The PDK used here is ASAP7 with modified .lib files: the timing, capacitance and power values were changed, while the .lef, .gds and wire RC files are unchanged. All results below are for the modified .lib, and differ from what the original PDK gives.

[src/rtl/uart_pkg.sv]
// Shared UART definitions: FSM state encoding, parity modes and a counter-width helper.
package uart_pkg;

    typedef enum logic [2:0] {
        ST_IDLE,
        ST_START,
        ST_DATA,
        ST_PARITY,
        ST_STOP
    } uart_state_t;

    localparam bit PARITY_MODE_EVEN = 1'b0;
    localparam bit PARITY_MODE_ODD  = 1'b1;

    // Width of a counter spanning 0..n-1, never narrower than one bit.
    function automatic int unsigned cnt_width(input int unsigned n);
        return (n <= 2) ? 1 : $clog2(n);
    endfunction

endpackage

[src/rtl/uart_sync2.sv]
// Generic two-flop synchronizer for a single asynchronous bit.
module uart_sync2 #(
    parameter bit RST_VAL = 1'b1
) (
    input  logic clk,
    input  logic reset,
    input  logic d,
    output logic q
);

    logic meta;

    always_ff @(posedge clk or posedge reset) begin
        if (reset) begin
            meta <= RST_VAL;
            q    <= RST_VAL;
        end else begin
            meta <= d;
            q    <= meta;
        end
    end

endmodule

[src/rtl/uart_rx_frame.sv]
// UART receiver: oversampled start/data/parity/stop recovery with error flags and a done strobe.
module uart_rx_frame
    import uart_pkg::*;
#(
    parameter int unsigned DATABITS   = 8,
    parameter int unsigned BAUD_DIV   = 2604,
    parameter bit          PARITY_EN  = 1'b1,
    parameter bit          PARITY_ODD = PARITY_MODE_EVEN
) (
    input  logic                clk,
    input  logic                reset,
    input  logic                rx_line,
    output logic [DATABITS-1:0] rx_data,
    output logic                rx_done,
    output logic                parity_error,
    output logic                framing_error,
    output logic                busy
);

    localparam int unsigned CW = cnt_width(BAUD_DIV);
    localparam int unsigned IW = cnt_width(DATABITS);
    localparam logic [CW-1:0] BCNT_HALF = CW'(BAUD_DIV / 2 - 1);
    localparam logic [CW-1:0] BCNT_LAST = CW'(BAUD_DIV - 1);
    localparam logic [IW-1:0] IDX_LAST  = IW'(DATABITS - 1);

    uart_state_t         state;
    logic                rx_s;
    logic                rx_d;
    logic                fall_c;
    logic [CW-1:0]       bcnt;
    logic [IW-1:0]       idx;
    logic [DATABITS-1:0] shreg;
    logic                perr;
    logic                ferr;
    logic                fin;
    logic                armed;

    uart_sync2 #(.RST_VAL(1'b1)) u_sync (
        .clk   (clk),
        .reset (reset),
        .d     (rx_line),
        .q     (rx_s)
    );

    assign fall_c = rx_d & ~rx_s;

    // Frame FSM and datapath; fin marks the cycle between the stop sample and the strobe.
    always_ff @(posedge clk or posedge reset) begin
        if (reset) begin
            state         <= ST_IDLE;
            rx_d          <= 1'b1;
            bcnt          <= '0;
            idx           <= '0;
            shreg         <= '0;
            perr          <= 1'b0;
            ferr          <= 1'b0;
            fin           <= 1'b0;
            armed         <= 1'b1;
            rx_data       <= '0;
            rx_done       <= 1'b0;
            parity_error  <= 1'b0;
            framing_error <= 1'b0;
            busy          <= 1'b0;
        end else begin
            rx_d    <= rx_s;
            rx_done <= 1'b0;
            if (rx_s) begin
                armed <= 1'b1;
            end
            case (state)
                ST_IDLE: begin
                    busy <= 1'b0;
                    if (armed && fall_c) begin
                        state <= ST_START;
                        bcnt  <= '0;
                        busy  <= 1'b1;
                    end
                end
                ST_START: begin
                    if (bcnt == BCNT_HALF) begin
                        bcnt <= '0;
                        perr <= 1'b0;
                        if (rx_s) begin
                            state <= ST_IDLE;
                            busy  <= 1'b0;
                        end else begin
                            state <= ST_DATA;
                            idx   <= '0;
                        end
                    end else begin
                        bcnt <= bcnt + CW'(1);
                    end
                end
                ST_DATA: begin
                    if (bcnt == BCNT_LAST) begin
                        bcnt       <= '0;
                        shreg[idx] <= rx_s;
                        if (idx == IDX_LAST) begin
                            state <= PARITY_EN ? ST_PARITY : ST_STOP;
                        end else begin
                            idx <= idx + IW'(1);
                        end
                    end else begin
                        bcnt <= bcnt + CW'(1);
                    end
                end
                ST_PARITY: begin
                    if (bcnt == BCNT_LAST) begin
                        bcnt  <= '0;
                        perr  <= (^shreg) ^ rx_s ^ PARITY_ODD;
                        state <= ST_STOP;
                    end else begin
                        bcnt <= bcnt + CW'(1);
                    end
                end
                ST_STOP: begin
                    if (fin) begin
                        fin           <= 1'b0;
                        bcnt          <= '0;
                        state         <= ST_IDLE;
                        busy          <= 1'b0;
                        rx_data       <= shreg;
                        parity_error  <= PARITY_EN & perr;
                        framing_error <= ferr;
                        rx_done       <= 1'b1;
                        // A break keeps the line low; require it high before the next start.
                        if (ferr && !rx_s) begin
                            armed <= 1'b0;
                        end
                    end else if (bcnt == BCNT_LAST) begin
                        ferr <= ~rx_s;
                        fin  <= 1'b1;
                    end else begin
                        bcnt <= bcnt + CW'(1);
                    end
                end
                default: begin
                    state <= ST_IDLE;
                    busy  <= 1'b0;
                end
            endcase
        end
    end

endmodule

[config.mk]
export PLATFORM = asap7
export DESIGN_NAME = uart_rx_frame
export DESIGN_NICKNAME = d
export VERILOG_FILES = /design/src/rtl/uart_pkg.sv /design/src/rtl/uart_sync2.sv /design/src/rtl/uart_rx_frame.sv
export SDC_FILE = /design/constraint.sdc
export NUM_CORES = 1
export LEC_CHECK = 0
export ABC_AREA = 1
export BC_NLDM_LIB_FILES = /design/modified/asap7sc7p5t_AO_RVT_FF_nldm_211120.lib /design/modified/asap7sc7p5t_INVBUF_RVT_FF_nldm_220122.lib /design/modified/asap7sc7p5t_OA_RVT_FF_nldm_211120.lib /design/modified/asap7sc7p5t_SIMPLE_RVT_FF_nldm_211120.lib /design/modified/asap7sc7p5t_SEQ_RVT_FF_nldm_220123.lib
export BUFFER_PORTS_ARGS = -buffer_cell BUFx2_ASAP7_75t_R
export CORE_UTILIZATION = 30
export CORNER = BC
export CTS_BUF_LIST = BUFx8_ASAP7_75t_R
export DETAILED_ROUTE_END_ITERATION = 10
export GPL_ROUTABILITY_DRIVEN = 0
export PLACE_DENSITY = 0.47
export SLEW_MARGIN = 40
export SYNTH_ARGS = -nofsm -noshare
export SYNTH_HDL_FRONTEND = slang
export SYNTH_HIERARCHICAL = 1
export SYNTH_MINIMUM_KEEP_SIZE = 0
export SYNTH_SLANG_ARGS = --single-unit
[constraint.sdc]
# times in ps, capacitances in fF
create_clock -name clk -period 233 [get_ports clk]
set_input_delay 0 -clock clk [delete_from_list [all_inputs] [get_ports clk]]
set_output_delay 0 -clock clk [all_outputs]
set_load 1 [all_outputs]
[asap7_excerpts/config.mk]
# Some lines of asap7/config.mk
# The design's config.mk overrides what is set with ?=.
export DONT_USE_CELLS          = *x1p*_ASAP7* *xp*_ASAP7*
export DONT_USE_CELLS          += SDF* ICG*
export PLACE_DENSITY ?= 0.60
export MIN_ROUTING_LAYER       ?= M2
export MIN_CLK_ROUTING_LAYER   ?= M4
export MAX_ROUTING_LAYER       ?= M7
[asap7_excerpts/tech.lef]
# Some lines of asap7/lef/asap7_tech_1x_201209.lef
LAYER M2
  TYPE ROUTING ;
  DIRECTION HORIZONTAL ;
  WIDTH 0.018 ;
  PITCH 0.045 0.036 ;
END M2
LAYER M3
  TYPE ROUTING ;
  DIRECTION VERTICAL ;
  PITCH 0.036 ;
  WIDTH 0.018 ;
END M3
LAYER M4
  TYPE ROUTING ;
  DIRECTION HORIZONTAL ;
  PITCH 0.048 ;
  WIDTH 0.024 ;
END M4
LAYER M5
  TYPE ROUTING ;
  DIRECTION VERTICAL ;
  PITCH 0.048 ;
  WIDTH 0.024 ;
END M5
LAYER M6
  TYPE ROUTING ;
  DIRECTION HORIZONTAL ;
  PITCH 0.064 ;
  WIDTH 0.032 ;
END M6
LAYER M7
  TYPE ROUTING ;
  DIRECTION VERTICAL ;
  PITCH 0.064 ;
  WIDTH 0.032 ;
  TYPE ROUTING ;
  DIRECTION VERTICAL ;
END M7
# Some lines of asap7/lef/asap7sc7p5t_28_R_1x_220121a.lef
SITE asap7sc7p5t
  CLASS CORE ;
  SIZE 0.054 BY 0.270 ;
END asap7sc7p5t
[asap7_excerpts/setRC.tcl]
# Some lines of asap7/setRC.tcl
# kohm/um and fF/um, for estimates until the routed wires are extracted.
set_layer_rc -layer M2 -resistance 4.62311E-02 -capacitance 1.84542E-01
set_layer_rc -layer M3 -resistance 3.63251E-02 -capacitance 1.53955E-01
set_layer_rc -layer M4 -resistance 2.03083E-02 -capacitance 1.89434E-01
set_layer_rc -layer M5 -resistance 1.93005E-02 -capacitance 1.71593E-01
set_layer_rc -layer M6 -resistance 1.18619E-02 -capacitance 1.76146E-01
set_layer_rc -layer M7 -resistance 1.25311E-02 -capacitance 1.47030E-01
set_wire_rc -signal -resistance 3.23151E-02 -capacitance 1.73323E-01
set_wire_rc -clock -resistance 5.13971E-02 -capacitance 1.44549E-01
[asap7_excerpts/modified/cells.lib]
/* modified .lib: these are not the original PDK's values */
/* Excerpt of the modified library that the flow read. It holds, for a selection of cell families,
   the type with the most instances after synthesis of the first run. It also covers part of the
   worst setup path after synthesis of the first run. Delay tables are given for some arcs of that
   path, cut to the rows and columns near its slews and loads. Where several tables fit an arc's
   edges, the slowest sets its delay; tables that set no delay on this path are left out. Further
   tables are examples, with their first few index points only. Units and nominal conditions, the
   same in each file, are given once. Other cells, attributes and tables are omitted. */
/* /design/modified/asap7sc7p5t_AO_RVT_FF_nldm_211120.lib (modified) */
library (asap7sc7p5t_AO_RVT_FF_nldm_211120) {
  delay_model : table_lookup;
  capacitive_load_unit (1,ff);
  leakage_power_unit : "1pW";
  time_unit : "1ps";
  voltage_unit : "1V";
  nom_voltage : 0.77;
  lu_table_template (delay_template_7x7_x1) {
    variable_1 : input_net_transition;
    variable_2 : total_output_net_capacitance;
  }
  cell (AO21x1_ASAP7_75t_R) {
    area : 0.08748;
    leakage_power () {
      value : 124.663;
    }
    pin (Y) {
      direction : output;
      function : "(A1 * A2) + (B)";
      timing () {
        related_pin : "A1";
        timing_sense : positive_unate;
        timing_type : combinational;
        cell_rise (delay_template_7x7_x1) {
          index_1 ("5, 10");
          index_2 ("0.72, 1.44");
          values ( \
            "14.0283, 16.6162", \
            "15.0271, 17.6193" \
          );
        }
      }
    }
    pin (A1) {
      direction : input;
      capacitance : 0.824611;
    }
    pin (A2) {
      direction : input;
      capacitance : 0.84345;
    }
    pin (B) {
      direction : input;
      capacitance : 0.843836;
    }
  }
}
/* /design/modified/asap7sc7p5t_INVBUF_RVT_FF_nldm_220122.lib (modified) */
library (asap7sc7p5t_INVBUF_RVT_FF_nldm_211120) {
  lu_table_template (delay_template_7x7_x1) {
    variable_1 : input_net_transition;
    variable_2 : total_output_net_capacitance;
  }
  cell (BUFx4f_ASAP7_75t_R) {
    area : 0.11664;
    leakage_power () {
      value : 276.592;
    }
    pin (Y) {
      direction : output;
      function : "A";
      timing () {
        related_pin : "A";
        timing_sense : positive_unate;
        timing_type : combinational;
        cell_rise (delay_template_7x7_x1) {
          index_1 ("5, 10");
          index_2 ("2.88, 5.76");
          values ( \
            "12.8362, 15.2623", \
            "14.4308, 16.8178" \
          );
        }
      }
    }
    pin (A) {
      direction : input;
      capacitance : 1.32974;
    }
  }
  cell (INVx1_ASAP7_75t_R) {
    area : 0.04374;
    leakage_power () {
      value : 53.4906;
    }
    pin (Y) {
      direction : output;
      function : "!A";
    }
    pin (A) {
      direction : input;
      capacitance : 0.779436;
    }
  }
  cell (INVx2_ASAP7_75t_R) {
    area : 0.05832;
    pin (Y) {
      direction : output;
      function : "!A";
      timing () {
        related_pin : "A";
        timing_sense : negative_unate;
        timing_type : combinational;
        cell_fall (delay_template_7x7_x1) {
          index_1 ("40, 80, 160");
          index_2 ("1.44, 2.88, 5.76");
          values ( \
            "10.8483, 15.5322, 22.603", \
            "13.4036, 19.6175, 29.0151", \
            "16.1017, 24.3324, 36.9096" \
          );
        }
      }
    }
    pin (A) {
      direction : input;
      capacitance : 1.50531;
    }
  }
  cell (INVx8_ASAP7_75t_R) {
    area : 0.1458;
    pin (Y) {
      direction : output;
      function : "!A";
      timing () {
        related_pin : "A";
        timing_sense : negative_unate;
        timing_type : combinational;
        cell_fall (delay_template_7x7_x1) {
          index_1 ("10, 20, 40");
          index_2 ("5.76, 11.52, 23.04, 46.08");
          values ( \
            "7.38288, 10.0363, 14.3051, 22.835", \
            "9.18653, 12.6327, 17.9789, 26.7429", \
            "11.3341, 16.0682, 23.2085, 34.0281" \
          );
        }
      }
    }
    pin (A) {
      direction : input;
      capacitance : 5.83838;
    }
  }
}
/* /design/modified/asap7sc7p5t_OA_RVT_FF_nldm_211120.lib (modified) */
library (asap7sc7p5t_OA_RVT_FF_nldm_211120) {
  lu_table_template (delay_template_7x7_x1) {
    variable_1 : input_net_transition;
    variable_2 : total_output_net_capacitance;
  }
  cell (OAI21x1_ASAP7_75t_R) {
    area : 0.11664;
    leakage_power () {
      value : 162.087;
    }
    pin (Y) {
      direction : output;
      function : "(!A1 * !A2) + (!B)";
      timing () {
        related_pin : "B";
        timing_sense : negative_unate;
        timing_type : combinational;
        when : "(!A1 * A2)";
        cell_fall (delay_template_7x7_x1) {
          index_1 ("10, 20, 40");
          index_2 ("2.88, 5.76");
          values ( \
            "13.0356, 19.2537", \
            "16.1474, 22.4584", \
            "20.5185, 28.4284" \
          );
        }
      }
    }
    pin (A1) {
      direction : input;
      capacitance : 1.17725;
    }
    pin (A2) {
      direction : input;
      capacitance : 1.02497;
    }
    pin (B) {
      direction : input;
      capacitance : 1.30995;
    }
  }
}
/* /design/modified/asap7sc7p5t_SIMPLE_RVT_FF_nldm_211120.lib (modified) */
library (asap7sc7p5t_SIMPLE_RVT_FF_nldm_250407) {
  lu_table_template (delay_template_7x7) {
    variable_1 : input_net_transition;
    variable_2 : total_output_net_capacitance;
  }
  power_lut_template (power_template_7x7) {
    variable_1 : input_transition_time;
    variable_2 : total_output_net_capacitance;
  }
  cell (AND2x4_ASAP7_75t_R) {
    area : 0.1458;
    pin (Y) {
      direction : output;
      function : "(A * B)";
      timing () {
        related_pin : "B";
        timing_sense : positive_unate;
        timing_type : combinational;
        cell_rise (delay_template_7x7) {
          index_1 ("10, 20, 40");
          index_2 ("2.88, 5.76");
          values ( \
            "12.0949, 14.0388", \
            "14.1059, 16.0612", \
            "16.7198, 18.7024" \
          );
        }
      }
    }
    pin (A) {
      direction : input;
      capacitance : 1.50063;
    }
    pin (B) {
      direction : input;
      capacitance : 1.44611;
    }
  }
  cell (AND3x1_ASAP7_75t_R) {
    area : 0.08748;
    cell_leakage_power : 63.8375;
    leakage_power () {
      value : 63.8375;
    }
    pin (Y) {
      direction : output;
      function : "(A * B * C)";
    }
    pin (A) {
      direction : input;
      capacitance : 0.868918;
    }
    pin (B) {
      direction : input;
      capacitance : 0.814555;
    }
    pin (C) {
      direction : input;
      capacitance : 0.858405;
    }
  }
  cell (NAND2x1_ASAP7_75t_R) {
    area : 0.08748;
    cell_leakage_power : 142.394;
    leakage_power () {
      value : 142.394;
    }
    pin (Y) {
      direction : output;
      function : "(!A) + (!B)";
      internal_power () {
        related_pin : "B";
        rise_power (power_template_7x7) {
          index_1 ("5, 10, 20");
          index_2 ("0.72, 1.44, 2.88");
          values ( \
            "0.186474, 0.203877, 0.219799", \
            "0.170076, 0.185174, 0.202735", \
            "0.164278, 0.17331, 0.185428" \
          );
        }
      }
    }
    pin (A) {
      direction : input;
      capacitance : 1.18688;
    }
    pin (B) {
      direction : input;
      capacitance : 1.1886;
    }
  }
  cell (NAND2x2_ASAP7_75t_R) {
    area : 0.1458;
    pin (Y) {
      direction : output;
      function : "(!A) + (!B)";
      timing () {
        related_pin : "A";
        timing_sense : negative_unate;
        timing_type : combinational;
        cell_rise (delay_template_7x7) {
          index_1 ("5, 10, 20, 40");
          index_2 ("2.88, 5.76, 11.52, 23.04, 46.08");
          values ( \
            "7.1927, 10.0909, 15.7891, 27.1035, 49.6799", \
            "8.42009, 11.3367, 17.0524, 28.3813, 50.961", \
            "10.8446, 13.8875, 19.6211, 30.9719, 53.5616", \
            "14.4316, 18.3996, 24.8026, 36.1712, 58.7885" \
          );
        }
      }
    }
    pin (A) {
      direction : input;
      capacitance : 2.309;
    }
    pin (B) {
      direction : input;
      capacitance : 2.44394;
    }
  }
  cell (NOR2x1_ASAP7_75t_R) {
    area : 0.08748;
    cell_leakage_power : 79.8188;
    leakage_power () {
      value : 79.8188;
    }
    pin (Y) {
      direction : output;
      function : "(!A * !B)";
      timing () {
        related_pin : "A";
        timing_sense : negative_unate;
        timing_type : combinational;
        cell_rise (delay_template_7x7) {
          index_1 ("10, 20, 40");
          index_2 ("0.72, 1.44, 2.88");
          values ( \
            "7.69256, 9.56612, 13.135", \
            "9.20163, 11.4354, 15.401", \
            "11.2297, 13.9782, 18.7226" \
          );
        }
      }
      internal_power () {
        related_pin : "B";
        rise_power (power_template_7x7) {
          index_1 ("5, 10, 20");
          index_2 ("0.72, 1.44");
          values ( \
            "0.553638, 0.566433", \
            "0.539413, 0.550023", \
            "0.536899, 0.542283" \
          );
        }
      }
    }
    pin (A) {
      direction : input;
      capacitance : 1.00228;
    }
    pin (B) {
      direction : input;
      capacitance : 1.01585;
    }
  }
  cell (OR4x1_ASAP7_75t_R) {
    area : 0.10206;
    cell_leakage_power : 124.288;
    leakage_power () {
      value : 124.288;
    }
    pin (Y) {
      direction : output;
      function : "(A) + (B) + (C) + (D)";
      timing () {
        related_pin : "A";
        timing_sense : positive_unate;
        timing_type : combinational;
        cell_rise (delay_template_7x7) {
          index_1 ("5, 10");
          index_2 ("0.72, 1.44, 2.88");
          values ( \
            "12.5864, 15.1851, 20.0589", \
            "14.3848, 16.9866, 21.8746" \
          );
        }
      }
    }
    pin (A) {
      direction : input;
      capacitance : 0.584668;
    }
    pin (B) {
      direction : input;
      capacitance : 0.546144;
    }
    pin (C) {
      direction : input;
      capacitance : 0.544977;
    }
    pin (D) {
      direction : input;
      capacitance : 0.561094;
    }
  }
  cell (TIEHIx1_ASAP7_75t_R) {
    area : 0.04374;
    cell_leakage_power : 1.24538;
    leakage_power () {
      value : 1.24538;
    }
    pin (H) {
      direction : output;
      function : "1";
    }
  }
  cell (XOR2x2_ASAP7_75t_R) {
    area : 0.16038;
    cell_leakage_power : 145.102;
    leakage_power () {
      value : 145.102;
    }
    pin (Y) {
      direction : output;
      function : "(A * !B) + (!A * B)";
      timing () {
        related_pin : "A";
        timing_sense : non_unate;
        timing_type : combinational;
        cell_rise (delay_template_7x7) {
          index_1 ("5, 10");
          index_2 ("1.44, 2.88, 5.76");
          values ( \
            "21.1238, 23.4879, 27.5124", \
            "22.4656, 24.8335, 28.8571" \
          );
        }
      }
    }
    pin (A) {
      direction : input;
      capacitance : 0.866369;
    }
    pin (B) {
      direction : input;
      capacitance : 0.941114;
    }
  }
}
/* /design/modified/asap7sc7p5t_SEQ_RVT_FF_nldm_220123.lib (modified) */
library (asap7sc7p5t_SEQ_RVT_FF_nldm_220123) {
  lu_table_template (delay_template_7x7) {
    variable_1 : input_net_transition;
    variable_2 : total_output_net_capacitance;
  }
  power_lut_template (passive_power_template_7x1) {
    variable_1 : input_transition_time;
  }
  cell (DFFASRHQNx1_ASAP7_75t_R) {
    area : 0.37908;
    leakage_power () {
      value : 219.272;
    }
    pin (QN) {
      direction : output;
      function : "IQN";
      timing () {
        related_pin : "CLK";
        timing_sense : non_unate;
        timing_type : rising_edge;
        cell_rise (delay_template_7x7) {
          index_1 ("5, 10, 20");
          index_2 ("5.76, 11.52");
          values ( \
            "59.3424, 76.7932", \
            "60.96, 78.45", \
            "63.8333, 81.3167" \
          );
        }
      }
    }
    pin (CLK) {
      direction : input;
      capacitance : 0.553467;
      internal_power () {
        when : "(!D * !RESETN * !SETN * !QN)";
        rise_power (passive_power_template_7x1) {
          index_1 ("5, 10");
          values ( \
            "0.291015, 0.286804" \
          );
        }
      }
    }
    pin (D) {
      direction : input;
      capacitance : 0.685772;
    }
    pin (RESETN) {
      direction : input;
      capacitance : 0.8832;
    }
    pin (SETN) {
      direction : input;
      capacitance : 1.28091;
    }
    ff (IQN,IQNN) {
      clear : "!SETN";
      clocked_on : "CLK";
      next_state : "!D";
      preset : "!RESETN";
    }
  }
}
Results with the modified .lib:
## Word level (Yosys, flattened, before mapping)

Index checks and enable logic that the tools add are counted.

| cells by class | value |
|---|---|
| $add $sub $neg | 2 |
| magnitude comparators | 2 |
| multiplexer cells | 38 |
| reductions and logical operators | 18 |
| equal/unequal tests | 17 |
| bitwise logic cells | 5 |

Operators with widths:

| operator | number |
|---|---|
| $mux W12 | 5 |
| $pmux W12 S4 | 1 |
| $mux W3 | 10 |
| $ne A2 B2 Y1 const B | 8 |
| $mux W1 | 15 |
| $pmux W3 S5 | 1 |
| $add A12 B1 Y12 const B | 1 |
| $eq A12 B11 Y1 const B | 1 |
| $eq A12 B12 Y1 const B | 1 |
| $reduce_and A3 Y1 | 3 |
| $bwmux W8 | 1 |
| $reduce_xor A8 Y1 | 1 |
| $eq A3 B2 Y1 const B | 2 |
| $eq A3 B3 Y1 const B | 2 |
| $pmux W3 S2 | 1 |
| $reduce_and A6 Y1 | 1 |
| $reduce_and A5 Y1 | 1 |
| $lt A3 B4 Y1 const B | 1 |
| $pmux W1 S4 | 1 |
| $reduce_and A2 Y1 | 2 |
| $reduce_and A4 Y1 | 1 |
| $reduce_bool A2 Y1 | 2 |
| $reduce_bool A4 Y1 | 1 |
| $add A3 B1 Y3 const B | 1 |
| 14 further kinds | 18 |

| word-level totals | value |
|---|---|
| flip-flop bits (word level) | 45 |
| logic and storage cells | 98 |
| output and inout bits | 12 |
| input port bits | 3 |

## Logic depth before layout (Yosys ltp)

Gate-level depths: netlist of the first run.

| logic depth | value |
|---|---|
| word-level depth | 5 |
| gate-level depth with buffers | 10 |
| mapped depth without buffers | 9 |

## By module

Netlist of the first run, hierarchy kept.

Modules (own cells, without submodules):

| module | area each (µm²) | times used | sequential area each (µm²) | cells an instance |
|---|---|---|---|---|
| uart_rx_frame | 42.530 | 1 | 16.300 | 302 |
| uart_sync2 | 1.021 | 1 | 0.758 | 6 |

## Worst setup path before layout of the first run

Ideal clock, no wire load.

| path | value |
|---|---|
| kind | reg-to-reg |
| start point | register state[1] |
| end point | register bcnt[10] |
| clock period less this slack | 197.2 ps |
| required time | 217.7 ps |
| data arrival time | 181.8 ps |
| cell stages (with the launch flop) | 9 |
| path buffers | 0 |
| library setup time | 15.3 ps |
| setup slack | 35.8 ps |
| cells stage by stage | DFFASRHQNx1 -> INVx2 -> NOR2x1 -> OAI21x1 -> AND2x4 -> NAND2x2 -> INVx8 -> NAND2x2 -> AND2x4 |

| between the ends | value |
|---|---|
| cells in the longest elaborated chain, start to end | 4 |
| elaborated cells between the ends (all ways) | 11 |
| classes of those cells | 6 x eq/ne; 1 x mux; 4 x reduce/logical |

Ends and longest elaborated chain:

| item | line | RTL |
|---|---|---|
| from (decl) | uart_rx_frame.sv:26 | `uart_state_t state;` |
| from (signal assigned) | uart_rx_frame.sv:99 | `state <= PARITY_EN ? ST_PARITY : ST_STOP;` |
| $eq A3 B2 Y1 | uart_rx_frame.sv:70 | `case (state)` |
| $reduce_or A2 Y1 (no source line) | n/a |  |
| $reduce_bool A4 Y1 (no source line) | n/a |  |
| $reduce_and A3 Y1 (no source line) | n/a |  |
| to (signal assigned) | uart_rx_frame.sv:91 | `bcnt <= bcnt + CW'(1);` |
| to (signal assigned) | uart_rx_frame.sv:104 | `bcnt <= bcnt + CW'(1);` |
| to (signal assigned) | uart_rx_frame.sv:113 | `bcnt <= bcnt + CW'(1);` |
| to (decl) | uart_rx_frame.sv:30 | `logic [CW-1:0] bcnt;` |

Parallel ways exist; a longest one is shown, timed or not.
A chain may end at the register's enable or synchronous reset.

## Final worst setup path of the first run

| path | value |
|---|---|
| start point | register state[2] |
| end point | register bcnt[11] |

The elaborated chain is that of the path after synthesis.

## Cells and area after synthesis of the first run, for the excerpt's cell types

Cells by type:

| cell type | number | total area (µm²) |
|---|---|---|
| DFFASRHQNx1 | 45 | 17.059 |
| NOR2x1 | 42 | 3.674 |
| NAND2x1 | 41 | 3.587 |
| INVx1 | 34 | 1.487 |
| OAI21x1 | 20 | 2.333 |
| AND3x1 | 18 | 1.575 |
| XOR2x2 | 15 | 2.406 |
| AO21x1 | 14 | 1.225 |
| AND2x4 | 9 | 1.312 |
| NAND2x2 | 7 | 1.021 |
| BUFx4f | 3 | 0.350 |
| INVx2 | 3 | 0.175 |
| TIEHIx1 | 2 | 0.087 |
| INVx8 | 1 | 0.146 |
| OR4x1 | 1 | 0.102 |
| other types (14) | 53 | 7.013 |
| total | 308 | 43.550 |

## Slew, load and delay along the worst setup path after synthesis of the first run

Ideal clock, no wire load.

| start of the path | value |
|---|---|
| kind | reg-to-reg |
| launch clock arrival | 0.0 ps |

Arc by arc:

| cell type | timing arc | edges | slew at the input (ps) | fanout | load capacitance (fF) | cell delay (ps) |
|---|---|---|---|---|---|---|
| DFFASRHQNx1 | CLK -> QN | rise -> rise | 0.0 | 6 | 6.54 | 60.1 |
| INVx2 | A -> Y | rise -> fall | 51.2 | 4 | 3.66 | 18.8 |
| NOR2x1 | A -> Y | fall -> rise | 23.8 | 1 | 1.31 | 11.5 |
| OAI21x1 | B -> Y | rise -> fall | 12.8 | 2 | 2.88 | 13.9 |
| AND2x4 | A -> Y | fall -> fall | 19.3 | 3 | 5.18 | 16.2 |
| NAND2x2 | A -> Y | fall -> rise | 7.9 | 9 | 14.41 | 19.4 |
| INVx8 | A -> Y | rise -> fall | 35.8 | 10 | 14.97 | 17.4 |
| NAND2x2 | A -> Y | fall -> rise | 22.2 | 3 | 4.39 | 12.9 |
| AND2x4 | B -> Y | rise -> rise | 15.6 | 1 | 0.69 | 11.7 |

| end of the path | value |
|---|---|
| data arrival time | 181.8 ps |
| required time | 217.7 ps |
| setup slack | 35.8 ps |

Results with the modified .lib:
==> results of run 1 <==
-- synthesized netlist by cell type --
| cell type | instances | share of area |
|---|---|---|
| DFFASRHQNx1 | 45 | 0.39 |
| NAND2x2 | 7 | 0.023 |
| NOR3x1 | 2 | 0.0074 |
| AND3x1 | 18 | 0.036 |
| XNOR2x2 | 1 | 0.0037 |
| INVx3 | 4 | 0.0067 |
| AND2x4 | 9 | 0.030 |
| BUFx4f | 3 | 0.0080 |
| BUFx6f | 2 | 0.0067 |
| INVx8 | 1 | 0.0033 |
| TIEHIx1 | 2 | 0.0020 |
| BUFx3 | 1 | 0.0020 |
| NOR2x2 | 8 | 0.027 |
| OA21x2 | 4 | 0.0094 |
| OAI21x1 | 20 | 0.054 |
| BUFx2 | 1 | 0.0017 |
| AND3x2 | 1 | 0.0023 |
| AND4x1 | 1 | 0.0023 |
| INVx2 | 3 | 0.0040 |
| AND2x2 | 13 | 0.026 |
| INVx5 | 1 | 0.0023 |
| NAND3x1 | 10 | 0.037 |
| NAND2x1 | 41 | 0.082 |
| OR4x1 | 1 | 0.0023 |
| NOR2x1 | 42 | 0.084 |
| NAND3x2 | 4 | 0.027 |
| INVx1 | 34 | 0.034 |
| AO21x1 | 14 | 0.028 |
| XOR2x2 | 15 | 0.055 |
-- cell type report --
type | instances | area [um2]
tie cells | 45 | 1.97
clock buffers | 5 | 0.875
clock inverters | 3 | 0.292
fillers | 710 | 91.2
inverters | 43 | 2.22
multi-input cells | 211 | 23.4
flip-flops and latches | 45 | 17.1
repair buffers | 35 | 2.80
well taps | 88 | 2.57
-- how the worst min path moves through the flow --
stage                        endpoint  cells after the start  slack (ps)    start
final                     u_sync/meta                      5           6  rx_line
after floorplan           u_sync/meta                      1         -18    reset
after detailed placement  u_sync/meta                      1           1  rx_line
after global placement    u_sync/meta                      1           1  rx_line
after CTS                 u_sync/meta                      5           5  rx_line
after global routing      u_sync/meta                      5           4  rx_line
-- cells by family after synthesis --
kind of cell / synth area share
and+or+nand+nor: 0.387
buffers and inverters: 0.0690
DFF: 0.392
AOI/OAI and AO/OA: 0.0911
xor gates and xnor gates: 0.0589
other: 0.00201
-- per-layer routing --
metal	track usage	share of wire	wire (um)
M2	0.125	0.47	352
M3	0.0937	0.46	345
M4	0.0123	0.048	36
M5	0.0146	0.019	14
M6	0	0	0
M7	0	0	0
-- timing repair --
| action | 4_1_cts | 5_1_grt |
|---|---|---|
| endpoints found under the hold margin | 25 | 0 |
| resized for setup | 0 | 0 |
| hold buffers | 8 | 0 |
-- sequential cells by signal (all words and copies together) (netlist names) --
| signal | flops |
|---|---|
| u_sync/q | 1 |
| idx | 3 |
| rx_done | 1 |
| shreg | 8 |
| bcnt | 12 |
| u_sync/meta | 1 |
| rx_d | 1 |
| rx_data | 8 |
| ferr | 1 |
| armed | 1 |
| framing_error | 1 |
| perr | 1 |
| parity_error | 1 |
| fin | 1 |
| state | 3 |
| busy | 1 |
-- critical path: cells and delay by family (launching register included) --
| kind | cells | cell delay, ps |
|---|---|---|
| buf+inv | 2 | 39 |
| simple gates | 5 | 83 |
| flops | 1 | 69 |
-- power by group through the flow --
| stage | Combinational (mW) | Clock (mW) | Sequential, mW |
|---|---|---|---|
| 2_1_floorplan | 0.497 | 0 | 0.236 |
| 6_report | 0.546 | 0.200 | 0.239 |
| 5_1_grt | 0.573 | 0.213 | 0.242 |
| 4_1_cts | 0.550 | 0.206 | 0.240 |
| 3_3_place_gp | 0.545 | 0 | 0.245 |
| 3_5_place_dp | 0.546 | 0 | 0.244 |
==> impl_metrics.csv, run 1 <==
group,metric,value,unit
die,fp.dieW,14.0,um
layout,layout.cells.non_filler,475,
sta,period_needed,210,ps
setup_path,worstPathMaxFanout,10,
yosys,ys.warnings.count,33,
yosys,ys_ff_latch,45,
yosys,synth_area_per_cell,0.141,um2
sta,slew_headroom,0.619,
sta,fmax,4760,MHz
pwr,clkPwrFrac,0.203,
status,run_status,"complete, no violations",
sta,finalClockSkew,3.34,ps
clock_tree,numCtsBuffers,5,
setup_path,crit_required,261,ps
layout,antenna_cells,0,
route,vias_per_cell,5.51,
pwr,p_leak,40.1,nW
pwr,power_frac_comb,0.554,
die,design.die.area,197,um2
setup_path,critical_path_arrival,238,ps
die,core,142,um2
placement,pre_cts_slack,26.3,ps
die,core.rowCount,44,
sta,finalMaxSlewViolations,0,
route,post-route-drc-count,0,
placement,place_area,49.4,um2
layout,design_area,51.2,um2
clock_tree,cts_tree,"done",
hold_path,min_path_type,"in -> reg",
route,drt_wl_total,749,um
sta,setup_slack,23.0,ps
layout,fin_util,0.359,
clock_tree,max-clock-path-buffers,2,
route,ant_nets,0,
setup_path,critPathKind,"reg -> reg",
pwr,intPower,0.435,mW
die,pin_count,15,
sta,rsz0062_at_grt,"false",
global_routing,grt_pass1_vias,2392,
pwr,power_density,19300,nW/um2
die,start_util,0.306,
setup_path,r2r_cells,7,
clock_tree,cts_root_buf,"BUFx8",
sta,setup_viol,0,
layout,syn2layout_area_growth,17.5,%
yosys,syn_inst,308,
pwr,ir_worst_vdd,0.00353,V
placement,dpl.hpwl,583,um
setup_path,crit_top_cell,"NAND2x2",
layout,layout_common_cells,"DFFASRHQNx1, TIEHIx1, NOR2x1, NAND2x1, INVx1",
global_routing,grtUsageTotal,0.0501,
setup_path,cp-end-kind,"flip-flop",
sta,worst_pin_slew,122,ps
setup_path,start_kind,"flip-flop",
die,die_h,14.0,um
sta,finalHoldViolCount,0,
sta,min_period_over_period,0.901,
global_routing,grt_first_pass_wirelength,1230,um
job,maxCapViolCount,0,
clock_tree,cts_sinks,45,
pwr,p_switching,0.550,mW
yosys,ys_types,29,
sta,fin_tns_setup,0,ps
setup_path,critPathSlowestCell,"DFFASRHQNx1",
pwr,seqPwrFrac,0.243,
route,dr_total_vias,2617,
clock_tree,path_clk_slew,17,ps
setup_path,cp-startpoint,"state[2]",
placement,port_buffers,14,
pwr,finalPower,0.985,mW
pwr,swShare,0.558,
clock_tree,cts_setup_buffers,0,
layout,drive_gt1_frac,0.297,
yosys,syn_area,43.6,um2
route,detail_route.wl_per_cell,1.58,um
route,first_pass_iters,3,
clock_tree,cts-htree-levels,2,
setup_path,rrSetupSlack,23,ps
yosys,yosysSeqAreaShare,0.392,
setup_path,crit_end,"bcnt[11]",
clock_tree,insertion_delay,42,ps
setup_path,worstPathCellList,"INVx2 -> AND3x2 -> NAND3x2 -> NAND2x2 -> INVx8 -> NAND2x2 -> AND2x4",
setup_path,r2r_end,"bcnt[11]",
global_routing,grt_overflow_total,0,
sta,holdWs,5.69,ps
setup_path,r2r_start,"state[2]",
global_routing,grt_max_degree,26,
setup_path,cpPeakStageDelay,69,ps
route,drt-initial-drc-count,27,
layout,final_nets,389,
placement,place_inst,459,
No activity file was read; power rests on OpenSTA's default activity.
==> inputs of run 2 (changes only) <==
--- a/config.mk
+++ b/config.mk
@@ -7,13 +7,13 @@
 export LEC_CHECK = 0
 export ABC_AREA = 1
 export BC_NLDM_LIB_FILES = /design/modified/asap7sc7p5t_AO_RVT_FF_nldm_211120.lib /design/modified/asap7sc7p5t_INVBUF_RVT_FF_nldm_220122.lib /design/modified/asap7sc7p5t_OA_RVT_FF_nldm_211120.lib /design/modified/asap7sc7p5t_SIMPLE_RVT_FF_nldm_211120.lib /design/modified/asap7sc7p5t_SEQ_RVT_FF_nldm_220123.lib
-export BUFFER_PORTS_ARGS = -buffer_cell BUFx2_ASAP7_75t_R
 export CORE_UTILIZATION = 30
 export CORNER = BC
-export CTS_BUF_LIST = BUFx8_ASAP7_75t_R
+export CTS_BUF_LIST = BUFx4_ASAP7_75t_R
 export DETAILED_ROUTE_END_ITERATION = 10
+export DONT_BUFFER_PORTS = 1
 export GPL_ROUTABILITY_DRIVEN = 0
-export PLACE_DENSITY = 0.47
+export PLACE_DENSITY = 0.46
 export SLEW_MARGIN = 40
 export SYNTH_ARGS = -nofsm -noshare
 export SYNTH_HDL_FRONTEND = slang
Results with the modified .lib:
==> run 2 against run 1 <==
Utilization decreased by 0.92 points; clock skew increased by 0.35 ps; clock power decreased by 21%; worst setup slack improved by 4.8 ps; cell count decreased by 2.5%; via count decreased by 3.1%; register-to-register slack improved by 5 ps; critical endpoint unchanged; largest power group unchanged.
==> impl_metrics.csv, run 2 (same netlist as run 1, synthesis figures left out) <==
group,metric,value,unit
layout,layout_common_cells,"DFFASRHQNx1, TIEHIx1, NOR2x1, NAND2x1, INVx1",
setup_path,crit_required,268,ps
layout,syn2layout_area_growth,14.5,%
sta,fin_tns_setup,0,ps
setup_path,cp-startpoint,"state[2]",
route,detail_route.wl_per_cell,1.60,um
sta,slew_headroom,0.586,
layout,fillers,701,
layout,multiInputGateArea,23.4,um2
clock_tree,cts_resized,0,
sta,min_period_over_period,0.881,
die,core,142,um2
die,core.rowCount,44,
clock_tree,cts-htree-levels,2,
sta,fmax,4870,MHz
setup_path,start_kind,"flip-flop",
sta,setup_slack,27.8,ps
clock_tree,path_clk_slew,23,ps
setup_path,rrSetupSlack,28,ps
sta,rsz0062_at_grt,"false",
global_routing,grt_first_pass_wirelength,1220,um
route,ant_nets,0,
clock_tree,postCtsHoldBufs,12,
setup_path,critPathKind,"reg -> reg",
layout,max_flop_register,"bcnt",
route,post-route-drc-count,0,
layout,seq_area,17.1,um2
clock_tree,numCtsBuffers,5,
layout,drive_gt1_frac,0.275,
clock_tree,insertion_delay,48,ps
hold_path,min_path_type,"in -> async",
die,fp.dieW,14.0,um
sta,finalMaxSlewViolations,0,
route,vias_per_cell,5.48,
sta,worst_pin_slew,132,ps
pwr,power_density,18800,nW/um2
setup_path,cp-end-kind,"flip-flop",
layout,largest_reg_flops,12,
setup_path,worstPathMaxFanout,10,
layout,antenna_cells,0,
clock_tree,max-clock-path-buffers,2,
pwr,p_leak,37.8,nW
clock_tree,cts_sinks,45,
placement,dpl.hpwl,575,um
setup_path,critical_path_arrival,241,ps
sta,period_needed,205,ps
global_routing,grt_overflow_total,0,
clock_tree,cts_tree,"done",
setup_path,r2r_end,"bcnt[11]",
clock_tree,cts_root_buf,"BUFx4",
layout,reg_top3,"bcnt: 12 flops, rx_data: 8 flops, shreg: 8 flops",
layout,final_nets,377,
sta,finalHoldViolCount,0,
sta,finalClockSkew,3.69,ps
setup_path,r2r_start,"state[2]",
die,pin_count,15,
global_routing,grtUsageTotal,0.0503,
global_routing,grt_pass1_vias,2446,
clock_tree,cts_setup_buffers,0,
die,start_util,0.306,
status,run_status,"complete, no violations",
global_routing,grt_max_degree,28,
route,dr_total_vias,2537,
route,drt_wl_total,739,um
route,first_pass_iters,2,
sta,setup_viol,0,
pwr,ir_worst_vdd,0.00478,V
placement,pre_cts_slack,31.6,ps
placement,port_buffers,0,
job,maxCapViolCount,0,
die,die_h,14.0,um
route,drt-initial-drc-count,42,
die,design.die.area,197,um2
setup_path,r2r_cells,7,
-- run 2: changes by cell type in the layout (fill, tap and decap cells not counted) --
cell / previous run / this run
INVx3: 5 / 6
BUFx3: 12 / 10
BUFx2: 22 / 12
BUFx8: 5 / 0
BUFx4: 0 / 5
INVx6: 1 / 0
-- run 2: report_power, final --
group / switching [mW] / total, mW / internal, mW
clock network: 0.118 / 0.159 / 0.0414
logic: 0.373 / 0.538 / 0.165
registers: 0.0468 / 0.241 / 0.194
-- run 2: routing by layer --
metal  part of all wire  track usage  up-vias  routed length (um)
M1                    -            -     1031                   -
M2                 0.43        0.112     1451                 317
M3                 0.51        0.104       41                 376
M4                0.038       0.0150       14                  28
M5                0.022       0.0139        0                  16
M6                    0            0        0                   0
M7                    0            0        -                   0
-- run 2: final cells by class --
class,count,area share
clock inverter,3,0.00497
tie,45,0.0395
multi-input combinational,211,0.469
timing repair buffer,23,0.0380
inverter,43,0.0444
sequential,45,0.342
tap,88,0.0515
clock buffer,5,0.0102
-- run 2: how the worst max path moves through the flow --
stage                     cells after the start        to
final                                         7  bcnt[11]
after global routing                          7  bcnt[11]
after CTS                                     7  bcnt[11]
after detailed placement                      8   bcnt[3]
after global placement                        8   bcnt[3]
after floorplan                               8  bcnt[10]
-- run 2: critical path, stage by stage, from the launching register on --
cell         delay, ps
DFFASRHQNx1         68
INVx2               21
AND3x2              23
NAND3x2             12
NAND2x2             21
INVx8               18
NAND2x2             14
AND2x4              12
-- run 2: through the flow --
| step | hold slack, ps | util | instance area, um2 | instances | power, mW |
|---|---|---|---|---|---|
| finish | 9.38 | 0.350 | 49.9 | 463 | 0.939 |
| global route | 9.04 | 0.350 | 49.9 | 463 | 0.988 |
| CTS | 9.26 | 0.350 | 49.9 | 463 | 0.949 |
| detailed placement | -16.0 | 0.339 | 48.2 | 443 | 0.785 |
| global placement | -16.3 | 0.339 | 48.2 | 443 | 0.787 |
| floorplan | -17.6 | - | 45.4 | 351 | 0.733 |
==> inputs of run 3 (changes only) <==
--- a/config.mk
+++ b/config.mk
@@ -17,6 +17,4 @@
 export SLEW_MARGIN = 40
 export SYNTH_ARGS = -nofsm -noshare
 export SYNTH_HDL_FRONTEND = slang
-export SYNTH_HIERARCHICAL = 1
-export SYNTH_MINIMUM_KEEP_SIZE = 0
 export SYNTH_SLANG_ARGS = --single-unit
Results with the modified .lib:
==> run 3 against run 2 <==
Critical path depth increased by 2; sequential power decreased by 7%; clock power increased by 5%; sequential cell count unchanged; fmax is 4.6% lower; worst setup slack worse by 9.8 ps; highest routed layer unchanged.
==> impl_metrics.csv, run 3 <==
group,metric,value,unit
layout,fillers,697,
die,die_h,13.8,um
yosys,syn_area,41.7,um2
pwr,p_switching,0.458,mW
placement,place_inst,436,
setup_path,cp-end-kind,"flip-flop",
clock_tree,cts_root_buf,"BUFx4",
clock_tree,path_clk_slew,24,ps
hold_path,min_path_type,"in -> async",
yosys,synthTopCellsByArea,"DFFASRHQNx1, NAND2x1, NOR2x1",
clock_tree,cts_setup_buffers,0,
yosys,synth_simple_gate_area_frac,0.346,
yosys,synthTopCellsByCount,"NAND2x1, DFFASRHQNx1, INVx1",
layout,antenna_cells,0,
layout,final_common_cell,"NAND2x1",
layout,final_nets,370,
clock_tree,insertion_delay,48,ps
yosys,ys_ff_latch,45,
route,first_pass_iters,3,
yosys,syn_inst,299,
clock_tree,postCtsHoldBufs,10,
yosys,yosys.cell_count.top_type,"NAND2x1",
pwr,clkPwrFrac,0.207,
setup_path,worstPathMaxFanout,6,
die,fp.dieW,13.8,um
pwr,power_frac_comb,0.516,
route,drt-initial-drc-count,33,
sta,finalHoldViolCount,0,
clock_tree,numCtsBuffers,5,
setup_path,start_kind,"flip-flop",
setup_path,critical_path_arrival,250,ps
sta,fmax,4650,MHz
placement,port_buffers,0,
pwr,swShare,0.569,
sta,min_period_over_period,0.923,
setup_path,critPathKind,"reg -> reg",
yosys,synth_xor_area_frac,0.0615,
pwr,power_density,16800,nW/um2
sta,finalClockSkew,3.56,ps
layout,max_flop_register,"bcnt",
setup_path,rrSetupSlack,18,ps
yosys,synthAdderAreaFrac,0,
setup_path,crit_required,268,ps
placement,dpl.hpwl,530,um
yosys,yosysSeqAreaShare,0.409,
yosys,ys_types,27,
yosys,ys.warnings.count,1,
die,design.die.area,190,um2
route,dr_total_vias,2490,
global_routing,grt_first_pass_wirelength,1190,um
route,ant_nets,0,
layout,layout.cells.non_filler,454,
global_routing,grt_max_degree,25,
sta,rsz0062_at_grt,"false",
route,drt_wl_total,705,um
yosys,synthFlopType,"DFFASRHQNx1",
layout,syn2layout_area_growth,14.7,%
job,maxCapViolCount,0,
clock_tree,cts_tree,"done",
sta,fin_tns_setup,0,ps
global_routing,grt_pass1_vias,2391,
pwr,ir_worst_vdd,0.00404,V
pwr,intPower,0.347,mW
clock_tree,max-clock-path-buffers,2,
layout,largest_reg_flops,12,
sta,worst_pin_slew,99.5,ps
global_routing,grtUsageTotal,0.0495,
route,vias_per_cell,5.48,
yosys,synth_compound_area_frac,0.108,
die,pin_count,15,
yosys,synth_area_per_cell,0.140,um2
sta,slew_headroom,0.689,
clock_tree,cts-htree-levels,2,
route,detail_route.wl_per_cell,1.55,um
route,post-route-drc-count,0,
yosys,synth_top_cell_by_area,"DFFASRHQNx1",
die,core,136,um2
yosys,netlist.area_leader.share,0.409,
pwr,seqPwrFrac,0.277,
yosys,async_reset_ff_frac,1.00,
status,run_status,"complete, no violations",
layout,reg_top3,"bcnt: 12 flops, rx_data: 8 flops, shreg: 8 flops",
global_routing,grt_overflow_total,0,
sta,setup_viol,0,
layout,layout_common_cells,"NAND2x1, DFFASRHQNx1, TIEHIx1, INVx1, NOR2x1",
die,start_util,0.307,
die,core.rowCount,43,
clock_tree,cts_sinks,45,
pwr,p_leak,35.2,nW
clock_tree,cts_resized,0,
sta,period_needed,215,ps
sta,finalMaxSlewViolations,0,
yosys,synth_comb_area_leader,"simple AND/OR/NAND/NOR gates",
layout,drive_gt1_frac,0.234,
[run 3: cell count changes after synthesis, moves of 5 or more]
cell	before	now
NOR2x1	42	32
AND2x4	9	0
NAND2x1	41	50
INVx1	34	42
AND3x1	18	11
NAND2x2	7	1
AND2x2	13	18
[run 3: per-stage QoR]
step / area [um2] / setup slack [ps] / power, mW / hold WS, ps / utilization
floorplan: 43.6 / 29.3 / 0.589 / -10.6 / -
global placement: 46.3 / 24.2 / 0.644 / -10.5 / 0.340
detailed placement: 46.3 / 23.0 / 0.644 / -10.5 / 0.340
CTS: 47.9 / 19.5 / 0.816 / 0.881 / 0.352
global route: 47.9 / 9.65 / 0.846 / 3.29 / 0.352
finish: 47.9 / 18.0 / 0.805 / 1.36 / 0.352
[run 3: power by group through the flow]
stage / clock (mW) / sequential (mW) / combinational [mW]
floorplan: 0 / 0.225 / 0.364
global placement: 0 / 0.228 / 0.416
detailed placement: 0 / 0.229 / 0.416
CTS: 0.173 / 0.223 / 0.420
global route: 0.181 / 0.226 / 0.439
finish: 0.167 / 0.223 / 0.415
[run 3: final timing paths]
check                         endpoint  cells past startpoint        start
max in group asynchronous        armed                      5        reset
min                         rx_data[7]                      5        reset
min reg2reg                   u_sync.q                      1  u_sync.meta
max                            bcnt[7]                      9     state[0]
min in group clk           u_sync.meta                      6      rx_line
max reg2reg                    bcnt[7]                      9     state[0]
[run 3: cells by family after synthesis]
group,count (synthesis)
and+or+nand+nor,143
buffers and inverters,51
DFF,45
AOI/OAI and AO/OA,43
xor gates and xnor gates,16
other,1
[run 3: layer usage]
metal | part of all wire | wire length, um | vias up | global-route usage
M7 | 0 | 0 | - | 0
M6 | 0 | 0 | 0 | 0
M5 | 0.021 | 15 | 0 | 0.0134
M4 | 0.050 | 35 | 11 | 0.0176
M3 | 0.47 | 330 | 64 | 0.0936
M2 | 0.46 | 323 | 1397 | 0.117
M1 | - | - | 1018 | -
[run 3: critical path: stages (launching register included)]
cell and delay, ps:
DFFASRHQNx1 67, NAND2x1 25, NOR2x1 14, AND2x2 16
INVx2 12, NOR2x1 13, NOR2x2 17, NAND2x1 9
XOR2x2 18, NOR2x1 6
[run 3: cell type report]
type | count | area, um2 | area share
well taps | 86 | 2.51 | 0.0524
flip-flops and latches | 45 | 17.1 | 0.356
repair buffers | 22 | 1.78 | 0.0372
multi-input cells | 202 | 21.5 | 0.450
clock buffers | 5 | 0.510 | 0.0107
clock inverters | 3 | 0.292 | 0.00609
tie cells | 45 | 1.97 | 0.0411
inverters | 46 | 2.20 | 0.0460
